### src/rtl/uart_cmd_decoder_pkg.sv
// Shared definitions for the UART command decoder and the event packer:
// event codes, ASCII constants, FSM state encodings and byte classifiers.
package uart_cmd_decoder_pkg;

    typedef enum logic [3:0] {
        EVT_NONE  = 4'd0,
        EVT_START = 4'd1,
        EVT_STOP  = 4'd2,
        EVT_CLEAR = 4'd3,
        EVT_SAVE  = 4'd4,
        EVT_TIME  = 4'd5,
        EVT_SR04  = 4'd6,
        EVT_DHT11 = 4'd7
    } evt_e;

    typedef enum logic [1:0] {
        ST_IDLE    = 2'd0,
        ST_CMD     = 2'd1,
        ST_DIGITS  = 2'd2,
        ST_DISCARD = 2'd3
    } state_e;

    localparam logic [7:0] ASCII_CR = 8'h0D;
    localparam logic [7:0] ASCII_LF = 8'h0A;
    localparam logic [7:0] ASCII_0  = 8'h30;
    localparam logic [7:0] ASCII_9  = 8'h39;
    localparam logic [7:0] CH_R     = 8'h52;
    localparam logic [7:0] CH_S     = 8'h53;
    localparam logic [7:0] CH_C     = 8'h43;
    localparam logic [7:0] CH_V     = 8'h56;
    localparam logic [7:0] CH_T     = 8'h54;
    localparam logic [7:0] CH_U     = 8'h55;
    localparam logic [7:0] CH_H     = 8'h48;

    localparam int unsigned SET_DIGITS = 6;

    // Clearing bit 5 folds lowercase letters onto uppercase; no other byte lands on a command letter.
    function automatic evt_e letter_to_evt(input logic [7:0] b);
        case (b & 8'hDF)
            CH_R:    return EVT_START;
            CH_S:    return EVT_STOP;
            CH_C:    return EVT_CLEAR;
            CH_V:    return EVT_SAVE;
            CH_T:    return EVT_TIME;
            CH_U:    return EVT_SR04;
            CH_H:    return EVT_DHT11;
            default: return EVT_NONE;
        endcase
    endfunction

    function automatic logic is_term(input logic [7:0] b);
        return (b == ASCII_CR) || (b == ASCII_LF);
    endfunction

    function automatic logic is_digit(input logic [7:0] b);
        return (b >= ASCII_0) && (b <= ASCII_9);
    endfunction

endpackage

### src/rtl/uart_cmd_decoder_bcd2_to_bin.sv
// Two BCD digits to binary with an upper-bound range flag.
module bcd2_to_bin #(
    parameter int unsigned OUT_W   = 6,
    parameter int unsigned MAX_VAL = 59
) (
    input  logic [3:0]       tens,
    input  logic [3:0]       ones,
    output logic [OUT_W-1:0] value_c,
    output logic             in_range_c
);

    logic [7:0] full;

    // tens*10 + ones, range-checked at full width before truncation
    always_comb begin
        full       = 8'(tens) * 8'd10 + 8'(ones);
        in_range_c = (full <= 8'(MAX_VAL));
        value_c    = OUT_W'(full);
    end

endmodule

### src/rtl/uart_cmd_decoder.sv
// ASCII command-line parser on the UART RX byte stream. Each accepted line
// fires one registered trigger pulse; malformed lines and timeouts pulse o_err.
// Optional feature macro: WATCH_SET_EN enables "T hhmmss" watch setting.
module uart_cmd_decoder
    import uart_cmd_decoder_pkg::*;
#(
    parameter int unsigned TIMEOUT_CYCLES = 100_000_000
) (
    input  logic       clk,
    input  logic       rst,
    input  logic [7:0] rx_data,
    input  logic       rx_valid,
    output logic       o_sw_start_trig,
    output logic       o_sw_stop_trig,
    output logic       o_sw_clear_trig,
    output logic       o_sw_save_trig,
    output logic       o_w_time_trig,
    output logic       o_sr04_trig,
    output logic       o_dht11_trig,
    output logic [3:0] o_evt,
    output logic       o_err,
    output logic       o_set_valid,
    output logic [4:0] o_set_hour,
    output logic [5:0] o_set_min,
    output logic [5:0] o_set_sec
);

    localparam int unsigned CNT_W = $clog2(TIMEOUT_CYCLES + 1);

    state_e           state;
    state_e           eff_state;
    evt_e             pend_evt;
    evt_e             letter_evt;
    logic [CNT_W-1:0] tmo_cnt;
    logic             tmo_hit;
    logic             term_c;

    // A timeout takes precedence: a byte arriving on that cycle is parsed from IDLE.
    assign tmo_hit    = (state != ST_IDLE) && (tmo_cnt == CNT_W'(TIMEOUT_CYCLES - 1));
    assign eff_state  = tmo_hit ? ST_IDLE : state;
    assign letter_evt = letter_to_evt(rx_data);
    assign term_c     = is_term(rx_data);

`ifdef WATCH_SET_EN
    logic [23:0] dig_buf;
    logic [2:0]  dig_cnt;
    logic        digit_c;
    logic [4:0]  hour_v;
    logic [5:0]  min_v;
    logic [5:0]  sec_v;
    logic        hour_ok;
    logic        min_ok;
    logic        sec_ok;
    logic        fields_ok;

    assign digit_c   = is_digit(rx_data);
    assign fields_ok = (dig_cnt == 3'(SET_DIGITS)) && hour_ok && min_ok && sec_ok;

    bcd2_to_bin #(.OUT_W(5), .MAX_VAL(23)) u_hour (
        .tens(dig_buf[23:20]), .ones(dig_buf[19:16]), .value_c(hour_v), .in_range_c(hour_ok));
    bcd2_to_bin #(.OUT_W(6), .MAX_VAL(59)) u_min (
        .tens(dig_buf[15:12]), .ones(dig_buf[11:8]), .value_c(min_v), .in_range_c(min_ok));
    bcd2_to_bin #(.OUT_W(6), .MAX_VAL(59)) u_sec (
        .tens(dig_buf[7:4]), .ones(dig_buf[3:0]), .value_c(sec_v), .in_range_c(sec_ok));
`else
    assign o_set_valid = 1'b0;
    assign o_set_hour  = '0;
    assign o_set_min   = '0;
    assign o_set_sec   = '0;
`endif

    // Line parser FSM with inter-byte timeout and registered pulse outputs
    always_ff @(posedge clk or posedge rst) begin
        if (rst) begin
            state           <= ST_IDLE;
            pend_evt        <= EVT_NONE;
            tmo_cnt         <= '0;
            o_sw_start_trig <= 1'b0;
            o_sw_stop_trig  <= 1'b0;
            o_sw_clear_trig <= 1'b0;
            o_sw_save_trig  <= 1'b0;
            o_w_time_trig   <= 1'b0;
            o_sr04_trig     <= 1'b0;
            o_dht11_trig    <= 1'b0;
            o_evt           <= 4'd0;
            o_err           <= 1'b0;
`ifdef WATCH_SET_EN
            dig_buf         <= '0;
            dig_cnt         <= '0;
            o_set_valid     <= 1'b0;
            o_set_hour      <= '0;
            o_set_min       <= '0;
            o_set_sec       <= '0;
`endif
        end else begin
            o_sw_start_trig <= 1'b0;
            o_sw_stop_trig  <= 1'b0;
            o_sw_clear_trig <= 1'b0;
            o_sw_save_trig  <= 1'b0;
            o_w_time_trig   <= 1'b0;
            o_sr04_trig     <= 1'b0;
            o_dht11_trig    <= 1'b0;
            o_err           <= 1'b0;
`ifdef WATCH_SET_EN
            o_set_valid     <= 1'b0;
`endif

            if (rx_valid || tmo_hit || (state == ST_IDLE)) begin
                tmo_cnt <= '0;
            end else begin
                tmo_cnt <= tmo_cnt + CNT_W'(1);
            end

            if (tmo_hit) begin
                o_err <= 1'b1;
                state <= ST_IDLE;
`ifdef WATCH_SET_EN
                dig_cnt <= '0;
`endif
            end

            if (rx_valid) begin
                case (eff_state)
                    ST_IDLE: begin
                        if (!term_c) begin
                            if (letter_evt != EVT_NONE) begin
                                pend_evt <= letter_evt;
                                state    <= ST_CMD;
                            end else begin
                                state <= ST_DISCARD;
                            end
                        end
                    end
                    ST_CMD: begin
                        if (term_c) begin
                            o_evt <= pend_evt;
                            state <= ST_IDLE;
                            case (pend_evt)
                                EVT_START: o_sw_start_trig <= 1'b1;
                                EVT_STOP:  o_sw_stop_trig  <= 1'b1;
                                EVT_CLEAR: o_sw_clear_trig <= 1'b1;
                                EVT_SAVE:  o_sw_save_trig  <= 1'b1;
                                EVT_TIME:  o_w_time_trig   <= 1'b1;
                                EVT_SR04:  o_sr04_trig     <= 1'b1;
                                EVT_DHT11: o_dht11_trig    <= 1'b1;
                                default:   o_err           <= 1'b1;
                            endcase
`ifdef WATCH_SET_EN
                        end else if (digit_c && (pend_evt == EVT_TIME)) begin
                            dig_buf <= {dig_buf[19:0], rx_data[3:0]};
                            dig_cnt <= 3'd1;
                            state   <= ST_DIGITS;
`endif
                        end else begin
                            state <= ST_DISCARD;
                        end
                    end
`ifdef WATCH_SET_EN
                    ST_DIGITS: begin
                        if (term_c) begin
                            state <= ST_IDLE;
                            if (fields_ok) begin
                                o_set_valid <= 1'b1;
                                o_set_hour  <= hour_v;
                                o_set_min   <= min_v;
                                o_set_sec   <= sec_v;
                            end else begin
                                o_err <= 1'b1;
                            end
                        end else if (digit_c && (dig_cnt < 3'(SET_DIGITS))) begin
                            dig_buf <= {dig_buf[19:0], rx_data[3:0]};
                            dig_cnt <= dig_cnt + 3'd1;
                        end else begin
                            state <= ST_DISCARD;
                        end
                    end
`endif
                    ST_DISCARD: begin
                        if (term_c) begin
                            o_err <= 1'b1;
                            state <= ST_IDLE;
                        end
                    end
                    default: state <= ST_IDLE;
                endcase
            end
        end
    end

endmodule

### config.mk
export PLATFORM = ihp-sg13g2
export DESIGN_NAME = uart_cmd_decoder
export DESIGN_NICKNAME = d
export VERILOG_FILES = /design/src/rtl/uart_cmd_decoder_pkg.sv /design/src/rtl/uart_cmd_decoder_bcd2_to_bin.sv /design/src/rtl/uart_cmd_decoder.sv
export SDC_FILE = /design/constraint.sdc
export NUM_CORES = 1
export LEC_CHECK = 0
export CORE_MARGIN = 24
export CORE_UTILIZATION = 61
export CTS_CLUSTER_DIAMETER = 150
export DETAILED_ROUTE_END_ITERATION = 16
export DONT_BUFFER_PORTS = 1
export GPL_ROUTABILITY_DRIVEN = 1
export GPL_TIMING_DRIVEN = 0
export HOLD_SLACK_MARGIN = 0.12
export PLACE_DENSITY = 0.8
export SLEW_MARGIN = 10
export SYNTH_ARGS = -nofsm -noshare
export SYNTH_HDL_FRONTEND = slang
export SYNTH_HIERARCHICAL = 1
export SYNTH_SLANG_ARGS = --single-unit
### constraint.sdc
create_clock -name clk -period 2 [get_ports clk]
set_clock_uncertainty 0.05 [all_clocks]
set_input_delay 0.3 -clock clk [delete_from_list [all_inputs] [get_ports clk]]
set_output_delay 0.3 -clock clk [all_outputs]
set_load 0.02 [all_outputs]
-- After elaboration in Yosys (flattened, before gate mapping)
Index checks and enable logic that the tools add are counted.
- add/subtract/negate cells: 1
- multipliers: 0
- div/mod/pow operators: 0
- order comparisons: 0
- eq/ne operators: 19
- shift operators: 0
- multiplexer cells: 43
- bitwise gates (word level): 1
- reductions and logical operators: 11
- operators with widths (cell ; number):
    equality test 7 x 6 -> 1 bit (second input constant) ; 7
    2-to-1 mux 1 bit ; 33
    adder 27 x 1 -> 27 bit (second input constant) ; 1
    equality test 27 bit (second input constant) ; 1
    2-to-1 mux 27 bit ; 1
    case mux 3 bit (7 select lines) ; 1
    equality test 4 x 3 -> 1 bit (second input constant) ; 4
    equality test 8 x 4 -> 1 bit (second input constant) ; 2
    2-to-1 mux 2 bit ; 6
    equality test 4 x 2 -> 1 bit (second input constant) ; 2
    OR reduction 7 bit ; 1
    case mux 2 bit (3 select lines) ; 1
    equality test 4 x 1 -> 1 bit (second input constant) ; 1
    zero test 2 bit ; 2
    AND reduction 4 bit ; 1
    nonzero test 4 bit ; 1
    logical OR 1 bit ; 3
    AND reduction 3 bit ; 1
    equality test 2 x 1 -> 1 bit (second input constant) ; 1
    equality test 2 bit (second input constant) ; 1
    case mux 1 bit (2 select lines) ; 1
    nonzero test 2 bit ; 1
    logical AND 1 bit ; 1
    inverter 1 bit ; 1
- register bits: 45
- latch bits: 0
- RAM bits: 0
- ROM bits: 0
- bits of input ports: 11
- logic and storage cells: 87
- memories kept: 0

-- Logic depth before layout (Yosys ltp)
Gate-level depths: netlist (run 1).
- depth in word-level cells: 7
- mapped depth: 8

-- Least setup slack after synthesis (run 1)
Ideal clock, no wire load.
- path type: flip-flop to flip-flop
- from: register tmo_cnt[0]
- to: register tmo_cnt[24]
- arrival time: 1241 ps
- slack: 589 ps
- stages on the path, launching flop included: 8
- path buffers: 1
- period minus slack after synthesis: 1411 ps
- cells stage by stage: dfrbpq_1 -> and4_1 -> buf_4 -> nand4_1 -> nor4_2 -> nand4_1 -> xor2_1 -> nor2_2
- cells in the longest elaborated chain, start to end: 5
- elaborated cells on any way between the ends: 6
- RTL lines (what ; RTL line ; text):
    from (decl) ; uart_cmd_decoder.sv:34 ; logic [CNT_W-1:0] tmo_cnt;
    from (signal assigned) ; uart_cmd_decoder.sv:111 ; tmo_cnt <= tmo_cnt + CNT_W'(1);
    branches (longest 4 deep; another with adder 27 x 1 -> 27 bit) ; - ;
    2-to-1 mux 27 bit (*) ; uart_cmd_decoder.sv:108 ; if (rx_valid || tmo_hit || (state == ST_IDLE)) begin
Mark *: on every way between the ends.
A chain may end at the register's enable or synchronous reset.

-- Final worst setup path (run 1)
- from: register tmo_cnt[0]
- to: register tmo_cnt[15]
The elaborated chain is that of the path after synthesis.

==> impl_summary.md, run 1 <==
Run status
The flow ran to the end, and the final reports show no timing, DRC or antenna violations.

Timing
After routing, the total negative slack on setup checks comes to 0 ps. The transition time at the pin with the least slew margin is 287.7 ps. Setup violations remaining at the end of the flow were counted as 0. The minimum period implied by the final worst setup slack is 1652 ps. Headroom to the max-slew limit came out at 0.8853. In the finished design, the share of the clock period the worst path needs comes to 0.8259. The count of pins over their slew limit is 0. Setup repair after global routing left no endpoint under its margin. The number of endpoints with negative hold slack in the final report was 0. The max-fanout violation count is 0.

The final worst hold slack is 155.2 ps. For this run, the top clock speed supported by timing is 605.4 MHz.

Clock tree
The clock input transition at the sequential cells of the worst setup and hold paths is 40 ps. The number of gates resized after CTS was 0. TritonCTS built the clock tree. The total clock sinks is 43. The clock network latency to the later pin of the worst-skew pair is 220 ps. The H-tree generated during clock tree synthesis spans 3 levels. The number of buffers created by CTS is 9. The deepest clock path buffer count is 2. The post-CTS setup repair buffer count is 0. The tree is rooted in a buf_4.

Global route
The first global-routing pass estimated 9.410 mm of wire. The number of global-route vias before repair came to 1595. The initial antenna violation count is 0.

Entering global routing, the biggest net connects 9 pins. The overall track demand over capacity in global routing is 0.05237. The total overflow left after global routing is 0.

Synth
The portion of synthesized cell area occupied by the leading cell type is 0.5343. The average cell area after synthesis is 16.64 um^2. The synthesized instance count is 237. The cell area after technology mapping is 0.003943 mm^2.

The count of warnings emitted by yosys is 3. The sequential cell area fraction in the yosys report is 0.5343. The number of register bits inferred by synthesis is 43.

By area the synthesized netlist is led by dfrbpq_1, nor2_1, xor2_1. Synthesis instantiated 28 different standard cells from the library. Of all cell types, the one taking the most synthesized area is dfrbpq_1.

Floorplan
The horizontal extent of the die is 128.4 um. Tap insertion was completed with 0 tapcells. 41 I/O pins were placed. The vertical die dimension is 128.4 um. The core region is 0.006060 mm^2. The initial utilization of the core area, before any placement, comes to 0.6506. The initialized floorplan defines 20 standard-cell rows.

The area of the die is 0.01649 mm^2.

Route
The detail route stage leaves a number of antenna-violating nets equal to 0. Before antenna repair, the detailed router went through 4 iterations. The count of vias placed by the detailed router is 1557.

Dividing the detail-routed via count by the number of cells gives 5.581. The post-detailed-routing wire length is 5.983 mm. The DRC violation count after routing is 0. The routed wirelength normalized by instance count is 21.44 um. The number of DRC violations after detailed-routing iteration 0 is 48.

Pwr
For this design the static power due to leakage is 128.8 nW. The maximum VDD drop is 3.163 mV. The power density over the cells is 397.1 mW/mm^2. The sum of internal, switching and leakage power is 1.713 mW.

Layout
The proportion of layout cells with a drive suffix above 1 is 0.05018. The number of antenna diodes in the final layout is 0. The number of nets at the end of the flow is 287. After the flow finishes, the layout carries non-filler instances totaling 279. The leading cell type in the layout, fill and taps excluded is nor2_1. The library cells used most frequently in the layout, excluding fill and tap cells, are nor2_1, dfrbpq_1, buf_1. The growth of design area from synthesis to finish is 9.388%.

Place
In this run the tool buffered the top-level ports with 0 buffer cells. The post-DP HPWL is 4.658 mm. The congestion estimate from routability-driven global placement came to 0.5322.

Including well taps, the total number of placed cells is 264.

Setup path
The critical-path cell with the highest stage delay is dfrbpq_1. Traced cell by cell, the critical path runs through and4_1, buf_4, and4_1, nand4_1, buf_1, nand2_1, buf_2, buf_1, nor2_1. The worst-path maximum fanout is 8. STA classifies the critical path endpoint as a register. The worst setup path category is register to register.

The category of the worst setup path launch point is a register. Data arrives at the worst endpoint at 1710 ps. The peak per-stage delay on the critical path is 220 ps. STA puts the critical path data required time at 2050 ps.

Worst hold path
The worst hold path belongs to the class input pin to register.

Run
Across the run, the number of max-cap violations was 0.
==> cells by family after synthesis <==
logic type                after synthesis  share of synthesized area
other                                   1                   0.001841
DFF                                    43                     0.5343
muxes                                   3                    0.01381
and+or+nand+nor                       118                     0.2614
xor gates and xnor gates               25                    0.09204
buffers and inverters                  30                    0.05476
AOI/OAI and AO/OA                      17                    0.04186
==> final cells by class <==
class	count	area, um^2
sequential	43	2107
fill	275	1747
multi-input combinational	163	1613
buffer	23	177.8
tie	19	137.9
clock buffer	9	130.6
timing repair buffer	10	81.65
inverter	7	38.10
clock inverter	5	27.22
==> state kept, by name (all words and copies together) (netlist names) <==
register         flops
o_sw_save_trig       1
o_sw_stop_trig       1
o_evt                3
o_sw_start_trig      1
tmo_cnt             27
o_dht11_trig         1
o_sr04_trig          1
pend_evt             3
o_err                1
o_sw_clear_trig      1
state                2
o_w_time_trig        1
==> per-layer routing <==
layer	routed length, um	global-route usage	vias up
Metal1	-	-	864
Metal2	2801	0.1149	671
Metal3	3037	0.09628	22
Metal4	144	0	0
Metal5	0	0	-
==> worst paths after layout <==
| check | endpoint | depth (start not counted) | slack, ps | start |
|---|---|---|---|---|
| max | tmo_cnt[15]$_DFF_PP0_ | 9 | 350 | tmo_cnt[0]$_DFF_PP0_ |
| min | state[0]$_DFF_PP0_ | 2 | 160 | rx_valid |
| max reg2reg | tmo_cnt[15]$_DFF_PP0_ | 9 | 350 | tmo_cnt[0]$_DFF_PP0_ |
| min reg2reg | state[0]$_DFF_PP0_ | 2 | 260 | state[0]$_DFF_PP0_ |
| max in group asynchronous | tmo_cnt[23]$_DFF_PP0_ | 3 | 1250 | rst |
| min in group asynchronous | tmo_cnt[4]$_DFF_PP0_ | 2 | 310 | rst |
==> where the power goes <==
part,switching (mW),internal (mW)
combinational,0.0820,0.0444
sequential,0.0257,1.20
clock,0.184,0.173
total,0.291,1.42
==> what timing repair did <==
action	4_1_cts	5_1_grt
hold buffers	1	0
endpoints found under the hold margin	1	0
setup endpoints to repair	0	0
==> worst max-delay path, delay by kind of cell, from the launching register on <==
| family | cells | cell delay (ps) |
|---|---|---|
| buffers and inverters | 4 | 570 |
| flip-flops | 1 | 220 |
| AND/OR/NAND/NOR | 5 | 700 |
==> cell usage after synthesis <==
master / n
nand4_1: 8
inv_1: 7
nand3_1: 9
or2_1: 5
buf_4: 1
o21ai_1: 9
buf_1: 20
nor2b_1: 4
or3_1: 2
dfrbpq_1: 43
nand2b_1: 8
nor4_2: 1
xor2_1: 14
nor4_1: 3
or4_1: 2
nor3_1: 9
a22oi_1: 2
a21oi_1: 4
buf_2: 2
and4_1: 3
nand2_1: 18
nor2_2: 1
nand3b_1: 1
tielo: 1
nor2_1: 44
mux2_1: 3
a21o_1: 2
xnor2_1: 11
==> through the flow <==
| step | setup slack, ps | utilization | area, um^2 |
|---|---|---|---|
| after floorplan | 588.9 | - | 4073 |
| after global placement | 458.5 | 0.6722 | 4073 |
| after detailed placement | 347.9 | 0.6829 | 4139 |
| after CTS | 324.1 | 0.7117 | 4313 |
| after global routing | 177.6 | 0.7117 | 4313 |
| final | 348.2 | 0.7117 | 4313 |
Note: power is estimated with default switching activity, not from simulation.
==> run 2, diff against run 1 <==
--- a/config.mk
+++ b/config.mk
@@ -6,14 +6,14 @@
 export NUM_CORES = 1
 export LEC_CHECK = 0
 export CORE_MARGIN = 24
-export CORE_UTILIZATION = 61
+export CORE_UTILIZATION = 55
 export CTS_CLUSTER_DIAMETER = 150
 export DETAILED_ROUTE_END_ITERATION = 16
 export DONT_BUFFER_PORTS = 1
 export GPL_ROUTABILITY_DRIVEN = 1
 export GPL_TIMING_DRIVEN = 0
 export HOLD_SLACK_MARGIN = 0.12
-export PLACE_DENSITY = 0.8
+export PLACE_DENSITY = 0.77
 export SLEW_MARGIN = 10
 export SYNTH_ARGS = -nofsm -noshare
 export SYNTH_HDL_FRONTEND = slang
==> constraint.sdc (replaced) <==
create_clock -name clk -period 1.33 [get_ports clk]
set_clock_uncertainty 0.05 [all_clocks]
set_input_delay 0.1995 -clock clk [delete_from_list [all_inputs] [get_ports clk]]
set_output_delay 0.1995 -clock clk [all_outputs]
set_load 0.02 [all_outputs]
==> run 2 against run 1 <==
The run now ends with setup timing unresolved. Global-route usage up 0.11 points. Core utilization up 1.6 points. Power up 59%. Sequential share of layout area down 5.4 points. Critical path type unchanged. Final area up 13%. Die area up 6.8%.
==> impl_summary.md, run 2 (synthesis results as in run 1) <==
Run status
The flow ran to the end, but the final reports show violations. The checks that failed: setup timing.

Timing
The final setup violation count was 26 (+26). The number of endpoints with negative hold slack in the final report is 0 (unchanged). The max-fanout violation count is 0 (unchanged). The final clock period utilization by the worst path is 1.078 (+0.2519).

Setup repair after global routing could not meet its margin everywhere. The top achievable clock speed is 697.6 MHz (+15%). The final worst hold slack was 147.2 ps (-7.955 ps). The tightest slew margin relative to the limit was 0.9045 (+0.01922). The smallest setup slack after layout came to -103.5 ps (-451.7 ps). The minimum period implied by the final worst setup slack is 1433 ps (-218.3 ps). The transition time at the pin with the least slew margin is 239.5 ps (-48.19 ps). The count of pins over their slew limit is 0 (unchanged). The setup total negative slack is -1434 ps (-1434 ps).

Layout
The diode insertion count for antenna repair came to 0 (unchanged). The growth of design area from synthesis to finish is 23.70%. Leaving out fill and tap cells, the most frequent cell in the layout is buf_1. The final design area excluding fillers is 0.004877 mm^2 (+13%). The storage element area is 0.002119 mm^2 (+0.60%). The area used by multi-input combinational logic is 0.001747 mm^2 (+8.3%). The flip-flop count of the largest register, all copies and words added is 27 (unchanged). The largest registers in the layout are tmo_cnt: 27 flops, o_evt: 3 flops, pend_evt: 3 flops. The top cell types in the final layout, fill and taps aside, are buf_1, dfrbpq_1, nor2_1. The top register by number of flip-flops is tmo_cnt. The number of nets at the end of the flow is 315 (+9.8%). The proportion of layout cells with a drive suffix above 1 came to 0.2071 (+0.1569).

The count of filler cells inserted in the layout is 295 (+7.3%).

Route
The iteration count of the initial detailed-routing pass is 4 (unchanged). The via count normalized by instance count is 5.353 (-4.1%). The post-detailed-routing wire length is 6.912 mm (+16%). The count of vias placed by the detailed router is 1654 (+6.2%). The count of antenna-violating nets left after detailed routing is 0 (unchanged).

The routed wirelength normalized by instance count is 22.37 um (+4.3%). The DRC violation count after routing is 0 (unchanged). The number of DRC violations after detailed-routing iteration 0 is 80 (+67%).

Global route
The remaining global-route overflow is 0 (unchanged). The first-pass GRT wire length is 10.61 mm (+13%). The initial antenna violation count is 0 (unchanged). The maximum number of pins on one net before global-route repair is 9 (unchanged). The overall track demand over capacity in global routing is 0.05347 (+0.001104). The number of global-route vias before repair is 1722 (+8.0%).

Floorplan
The horizontal extent of the die is 132.7 um (+3.3%). The starting density of the core is 0.5879 (-0.06267). The area of the placeable core is 0.006706 mm^2 (+11%). The area of the die is 0.01760 mm^2 (+6.8%). The vertical die dimension is 132.7 um (+3.3%). The total number of tap cells is 0 (unchanged). The row count came to 21 (+5.0%). The I/O pin total came to 41 (unchanged).

Setup path
The worst-path maximum fanout is 4 (-4). Among all stages on the critical path, the largest delay is contributed by dfrbpq_2. The end of the critical path is tmo_cnt[19]$_DFF_PP0_. The register-to-register setup slack is -100 ps (-450 ps). The peak per-stage delay on the critical path is 190 ps (-30 ps). The critical path starts at tmo_cnt[3]$_DFF_PP0_. The buffer and inverter count on the worst path was 3 (-1). STA classifies the critical path endpoint as a register. The worst endpoint data arrival time is 1480 ps (-230 ps). Traced cell by cell, the critical path runs through and4_1, buf_8, nand4_1, buf_2, buf_1, nor3_2, nand3_1, or2_1, a21oi_1. The kind of cell adding the most delay to the critical path is simple AND/OR/NAND/NOR gates. The category of the worst setup path launch point is a register. The logic depth of the worst register-to-register path is 9 (unchanged). The destination of the worst register-to-register timing path is tmo_cnt[19]$_DFF_PP0_. The worst register-to-register path begins at tmo_cnt[3]$_DFF_PP0_. The cell count along the critical path is 9 (unchanged). The required arrival time at the worst endpoint was 1380 ps (-670 ps). By startpoint and endpoint, the worst setup path is classified as register to register.

Clock tree
The cell chosen for the clock root is buf_4. The deepest clock path buffer count is 2 (unchanged). TritonCTS built the clock tree.

The clock input transition at the sequential cells of the worst setup and hold paths came to 40 ps (about the same). The number of buffers created by CTS is 9 (unchanged). The number of H-tree levels is 3 (unchanged). The clock network latency to the later pin of the worst-skew pair is 220 ps (about the same). The total clock sinks came to 43 (unchanged).

Worst hold path
The kind of path behind the tightest hold check is input pin to register.

Pwr
The sum of internal, switching and leakage power was 2.726 mW (+59%). The maximum VDD drop was 8.019 mV (+150%). The static leakage is 145.6 nW (+13%).

The power density over the cells is 559.0 mW/mm^2 (+41%).

Place
The post-DP HPWL was 4.716 mm (+1.2%). The number of I/O port buffers was 0 (unchanged). The worst setup slack after placement is -267.9 ps (-615.8 ps).

The placed instance area is 0.004157 mm^2 (+0.44%). The global placer's final weighted congestion is 0.5024 (-5.6%).

Run
The max-cap check violation count is 0 (unchanged).
## run 2: what timing repair did
action / 4_1_cts / 5_1_grt
resized for setup: 15 / 38
setup buffers: 18 / 10
endpoints found under the hold margin: 5 / 0
endpoints found under the setup margin: 34 / 41
gates cloned: 0 / 0
pin swaps: 6 / 30
hold buffers: 2 / 0
## run 2: report_power, final
group | switching (mW) | total (mW) | internal (mW)
registers | 0.0373 | 1.85 | 1.81
clock network | 0.281 | 0.558 | 0.277
logic | 0.167 | 0.318 | 0.151
total | 0.485 | 2.73 | 2.24
## run 2: metrics by stage
stage,utilization,cells
6_report,0.7273,309
5_1_grt,0.7273,309
4_1_cts,0.6834,300
3_5_place_dp,0.6199,264
3_3_place_gp,0.6101,255
2_1_floorplan,-,255
## run 2: final cells by class
type                            instances  share of cell area
Sequential cell                        43              0.4345
Multi-Input combinational cell        163              0.3583
Timing Repair Buffer                   38             0.09115
Buffer                                 23             0.04464
Clock buffer                           11             0.02976
Tie cell                               19             0.02827
Inverter                                7            0.007812
Clock inverter                          5            0.005580
## run 2: worst min path at each step
stage,startpoint,end,slack (ps),cells past startpoint
after detailed placement,rx_valid,tmo_cnt[0]$_DFF_PP0_,210,1
after CTS,rx_data[0],pend_evt[1]$_DFFE_PP0P_,130,3
final,rx_data[0],pend_evt[1]$_DFFE_PP0P_,150,3
after global placement,rx_valid,tmo_cnt[0]$_DFF_PP0_,210,1
after global routing,rx_data[0],pend_evt[1]$_DFFE_PP0P_,140,3
after floorplan,rx_valid,tmo_cnt[0]$_DFF_PP0_,210,1
## run 2: layer usage
metal   wire, um  vias up  share of wire  global-route usage
Metal3      3068       15           0.44             0.08820
Metal4       167        0          0.024            0.002611
Metal5         0        -              0                   0
Metal1         -      926              -                   -
Metal2      3675      713           0.53              0.1277
## run 2: tightest hold or removal path: cells and delay by family
family / cells / cell delay, ps
and+or+nand+nor: 1 / 70
AOI/OAI and AO/OA: 2 / 90
==> run 3, diff against run 2 <==
--- a/config.mk
+++ b/config.mk
@@ -6,14 +6,14 @@
 export NUM_CORES = 1
 export LEC_CHECK = 0
 export CORE_MARGIN = 24
-export CORE_UTILIZATION = 55
+export CORE_UTILIZATION = 65
 export CTS_CLUSTER_DIAMETER = 150
 export DETAILED_ROUTE_END_ITERATION = 16
 export DONT_BUFFER_PORTS = 1
 export GPL_ROUTABILITY_DRIVEN = 1
 export GPL_TIMING_DRIVEN = 0
 export HOLD_SLACK_MARGIN = 0.12
-export PLACE_DENSITY = 0.77
+export PLACE_DENSITY = 0.85
 export SLEW_MARGIN = 10
 export SYNTH_ARGS = -nofsm -noshare
 export SYNTH_HDL_FRONTEND = slang
==> constraint.sdc (replaced) <==
create_clock -name clk -period 1.7 [get_ports clk]
set_clock_uncertainty 0.05 [all_clocks]
set_input_delay 0.255 -clock clk [delete_from_list [all_inputs] [get_ports clk]]
set_output_delay 0.255 -clock clk [all_outputs]
set_load 0.02 [all_outputs]
==> run 3 against run 2 <==
The run now ends clean. Core utilization up 5.2 points. Global-route usage up 0.24 points. Final cell count fell by 8.7%. Sequential power shrank 22%. Final area decreased by 11%. Largest power group unchanged. Via count decreased by 3.2%. Fmax fell by 6.9%. Sequential share of layout area up 4.9 points. Critical endpoint is now pend_evt[2]$_DFFE_PP0P_. Critical path depth fell by 1. First-iteration DRC count down 6.3%. Count of clock-buffer cells in the layout is 2 lower. Critical path type unchanged. Non-clock buffer count fell by 25.
==> impl_summary.md, run 3 (synthesis results as in run 1) <==
Place
The placed instance area is 0.004139 mm^2 (-0.44%). The post-DP HPWL is 4.752 mm (+0.76%). The global placer's final weighted congestion is 0.5397 (+7.4%). The worst setup slack after placement is 53.32 ps (+321.2 ps).

The number of I/O port buffers came to 0 (unchanged).

Layout
The storage element area is 0.002107 mm^2 (-0.60%). The number of nets at the end of the flow is 290 (-7.9%). The count of filler cells inserted in the layout is 229 (-22%). The leading cell type in the layout, fill and taps excluded is nor2_1. The library cells used most frequently in the layout, excluding fill and tap cells, are nor2_1, dfrbpq_1, buf_1. The flip-flop count of the largest register, all copies and words added was 27 (unchanged). The final design area excluding fillers came to 0.004353 mm^2 (-11%). In the final layout, the registers with the most flip-flops are tmo_cnt: 27 flops, o_evt: 3 flops, pend_evt: 3 flops.

The top register by number of flip-flops is tmo_cnt. The diode insertion count for antenna repair is 0 (unchanged). The area used by multi-input combinational logic came to 0.001617 mm^2 (-7.5%). The proportion of layout cells with a drive suffix above 1 was 0.06383 (-0.1433).

The growth of design area from synthesis to finish is 10.40%.

Route
The count of antenna-violating nets left after detailed routing is 0 (unchanged). The routed wirelength normalized by instance count is 21.99 um (-1.7%). The DRC violation count after routing is 0 (unchanged). The iteration count of the initial detailed-routing pass is 4 (unchanged). The count of vias placed by the detailed router came to 1601 (-3.2%). The number of DRC violations after detailed-routing iteration 0 is 75 (-6.3%).

The via count normalized by instance count is 5.677 (+6.1%). The post-detailed-routing wire length is 6.201 mm (-10%).

Pwr
The share of total power in sequential cells is 0.714 (+0.035). The power density over the cells is 465.3 mW/mm^2 (-17%). The switching power of the nets is 0.3504 mW (-28%). The internal power consumption is 1.675 mW (-25%).

The maximum VDD drop is 3.673 mV (-54%). The fraction of power spent switching nets is 0.1730 (-0.005014). The power share of the clock group is 0.208 (+0.003). The static leakage was 98.44 nW (-32%).

The part of the power in combinational logic came to 0.078 (-0.039).

Setup path
The category of the worst setup path launch point is a register. The worst setup path is of the register to register kind. The dominant cell type by count on the critical path is and4_1.

STA classifies the critical path endpoint as a register. Traced cell by cell, the critical path runs through and4_1, buf_4, and4_1, nand4_1, buf_1, nor2b_1, or3_1, a21o_1. The peak per-stage delay on the critical path is 220 ps (+30 ps).

The buffer and inverter count on the worst path is 2 (-1). The register-to-register setup slack is 160 ps (+260 ps). The required arrival time at the worst endpoint is 1760 ps (+380 ps).

In this design, the largest share of critical-path delay is due to simple AND/OR/NAND/NOR gates. On the critical path, the stage with the largest delay is an instance of dfrbpq_1. The worst-path maximum fanout came to 7 (+3). The worst endpoint data arrival time was 1600 ps (+120 ps).

Global route
The number of global-route vias before repair is 1642 (-4.6%). The overall track demand over capacity in global routing is 0.05583 (+0.002357). The initial antenna violation count is 0 (unchanged). The remaining global-route overflow is 0 (unchanged). The first-pass GRT wire length was 9.900 mm (-6.7%). The maximum number of pins on one net before global-route repair is 9 (unchanged).

Timing
The count of pins over their slew limit is 0 (unchanged). The final setup violation count is 0 (-100%). The final worst hold slack is 144.2 ps (-3.018 ps). The tightest slew margin relative to the limit is 0.8987 (-0.005740).

Setup repair after global routing left no endpoint under its margin. The smallest setup slack after layout was 160.1 ps (+263.6 ps). The top achievable clock speed is 649.4 MHz (-6.9%). The number of endpoints with negative hold slack in the final report is 0 (unchanged).

The minimum period implied by the final worst setup slack is 1540 ps (+106.4 ps). The final clock period utilization by the worst path was 0.9058 (-0.1720). The max-fanout violation count is 0 (unchanged). The setup total negative slack is 0 ps (+1434 ps). The transition time at the pin with the least slew margin is 253.9 ps (+14.39 ps).

Clock tree
The cell chosen for the clock root is buf_4. The deepest clock path buffer count is 2 (unchanged). The number of buffers created by CTS is 9 (unchanged). The total clock sinks was 43 (unchanged). The number of H-tree levels was 3 (unchanged). The clock input transition at the sequential cells of the worst setup and hold paths is 40 ps (about the same). The clock network latency to the later pin of the worst-skew pair is 220 ps (about the same).

The clock tree from TritonCTS is built.

Floorplan
The area of the die is 0.01585 mm^2 (-10%). The area of the placeable core came to 0.005585 mm^2 (-17%). The starting density of the core is 0.7060 (+0.1180). The I/O pin total is 41 (unchanged). The row count was 19 (-9.5%). The horizontal extent of the die was 125.9 um (-5.1%). The vertical die dimension is 125.9 um (-5.1%).

The total number of tap cells came to 0 (unchanged).

Run
The max-cap check violation count is 0 (unchanged).

Run status
The run finished with clean final reports.

Worst hold path
The path class of the tightest hold or removal check is input pin to register.
-- run 3: changes by cell type in the layout (fill, tap and decap cells not counted), sizes merged --
cell | before | now
buf | 70 | 43
-- run 3: stage by stage --
step	util	power, mW	cells
after floorplan	-	1.573	255
after global placement	0.7294	1.598	255
after detailed placement	0.7411	1.610	264
after CTS	0.7723	2.025	279
after global routing	0.7794	2.104	282
final	0.7794	2.026	282
-- run 3: worst register-to-register path, stage delays in order, from the launching register on --
cell and delay [ps]:
dfrbpq_1 220, and4_1 170, buf_4 110, and4_1 160
nand4_1 100, buf_1 160, nor2b_1 150, or3_1 190
a21o_1 120
-- run 3: area by class of cell --
cell class | count | area share
clock buffer | 9 | 0.03001
buffer | 23 | 0.04085
timing repair buffer | 13 | 0.02709
inverter | 7 | 0.008754
sequential | 43 | 0.4840
multi-input combinational | 163 | 0.3714
clock inverter | 5 | 0.006253
tie | 19 | 0.03168
-- run 3: timing repair --
| action | 4_1_cts | 5_1_grt |
|---|---|---|
| hold buffers | 1 | 1 |
| hold endpoints to repair | 2 | 1 |
| resized for setup | 0 | 3 |
| endpoints found under the setup margin | 0 | 17 |
| setup buffers | 0 | 2 |
-- run 3: final timing paths --
| check | start | to | cells after the start |
|---|---|---|---|
| hold reg to reg | tmo_cnt[0]$_DFF_PP0_ | tmo_cnt[0]$_DFF_PP0_ | 1 |
| setup / recovery | tmo_cnt[0]$_DFF_PP0_ | pend_evt[2]$_DFFE_PP0P_ | 8 |
| setup reg to reg | tmo_cnt[0]$_DFF_PP0_ | pend_evt[2]$_DFFE_PP0P_ | 8 |
| max in group asynchronous | rst | tmo_cnt[17]$_DFF_PP0_ | 4 |
| min in group asynchronous | rst | o_err$_DFF_PP0_ | 3 |
| hold / removal | rx_valid | state[0]$_DFF_PP0_ | 3 |
-- run 3: power groups by stage --
stage | combinational, mW | sequential [mW] | clock (mW)
after global routing | 0.179 | 1.45 | 0.475
after detailed placement | 0.145 | 1.47 | 0
after CTS | 0.148 | 1.45 | 0.431
after global placement | 0.135 | 1.46 | 0
final | 0.158 | 1.45 | 0.421
after floorplan | 0.116 | 1.46 | 0
-- run 3: per-layer routing --
layer | routed length (um) | GRT usage | part of all wire | up-vias
Metal5 | 36 | 0 | 0.0058 | -
Metal3 | 2992 | 0.09761 | 0.48 | 13
Metal4 | 118 | 0 | 0.019 | 3
Metal1 | - | - | - | 869
Metal2 | 3054 | 0.1289 | 0.49 | 716
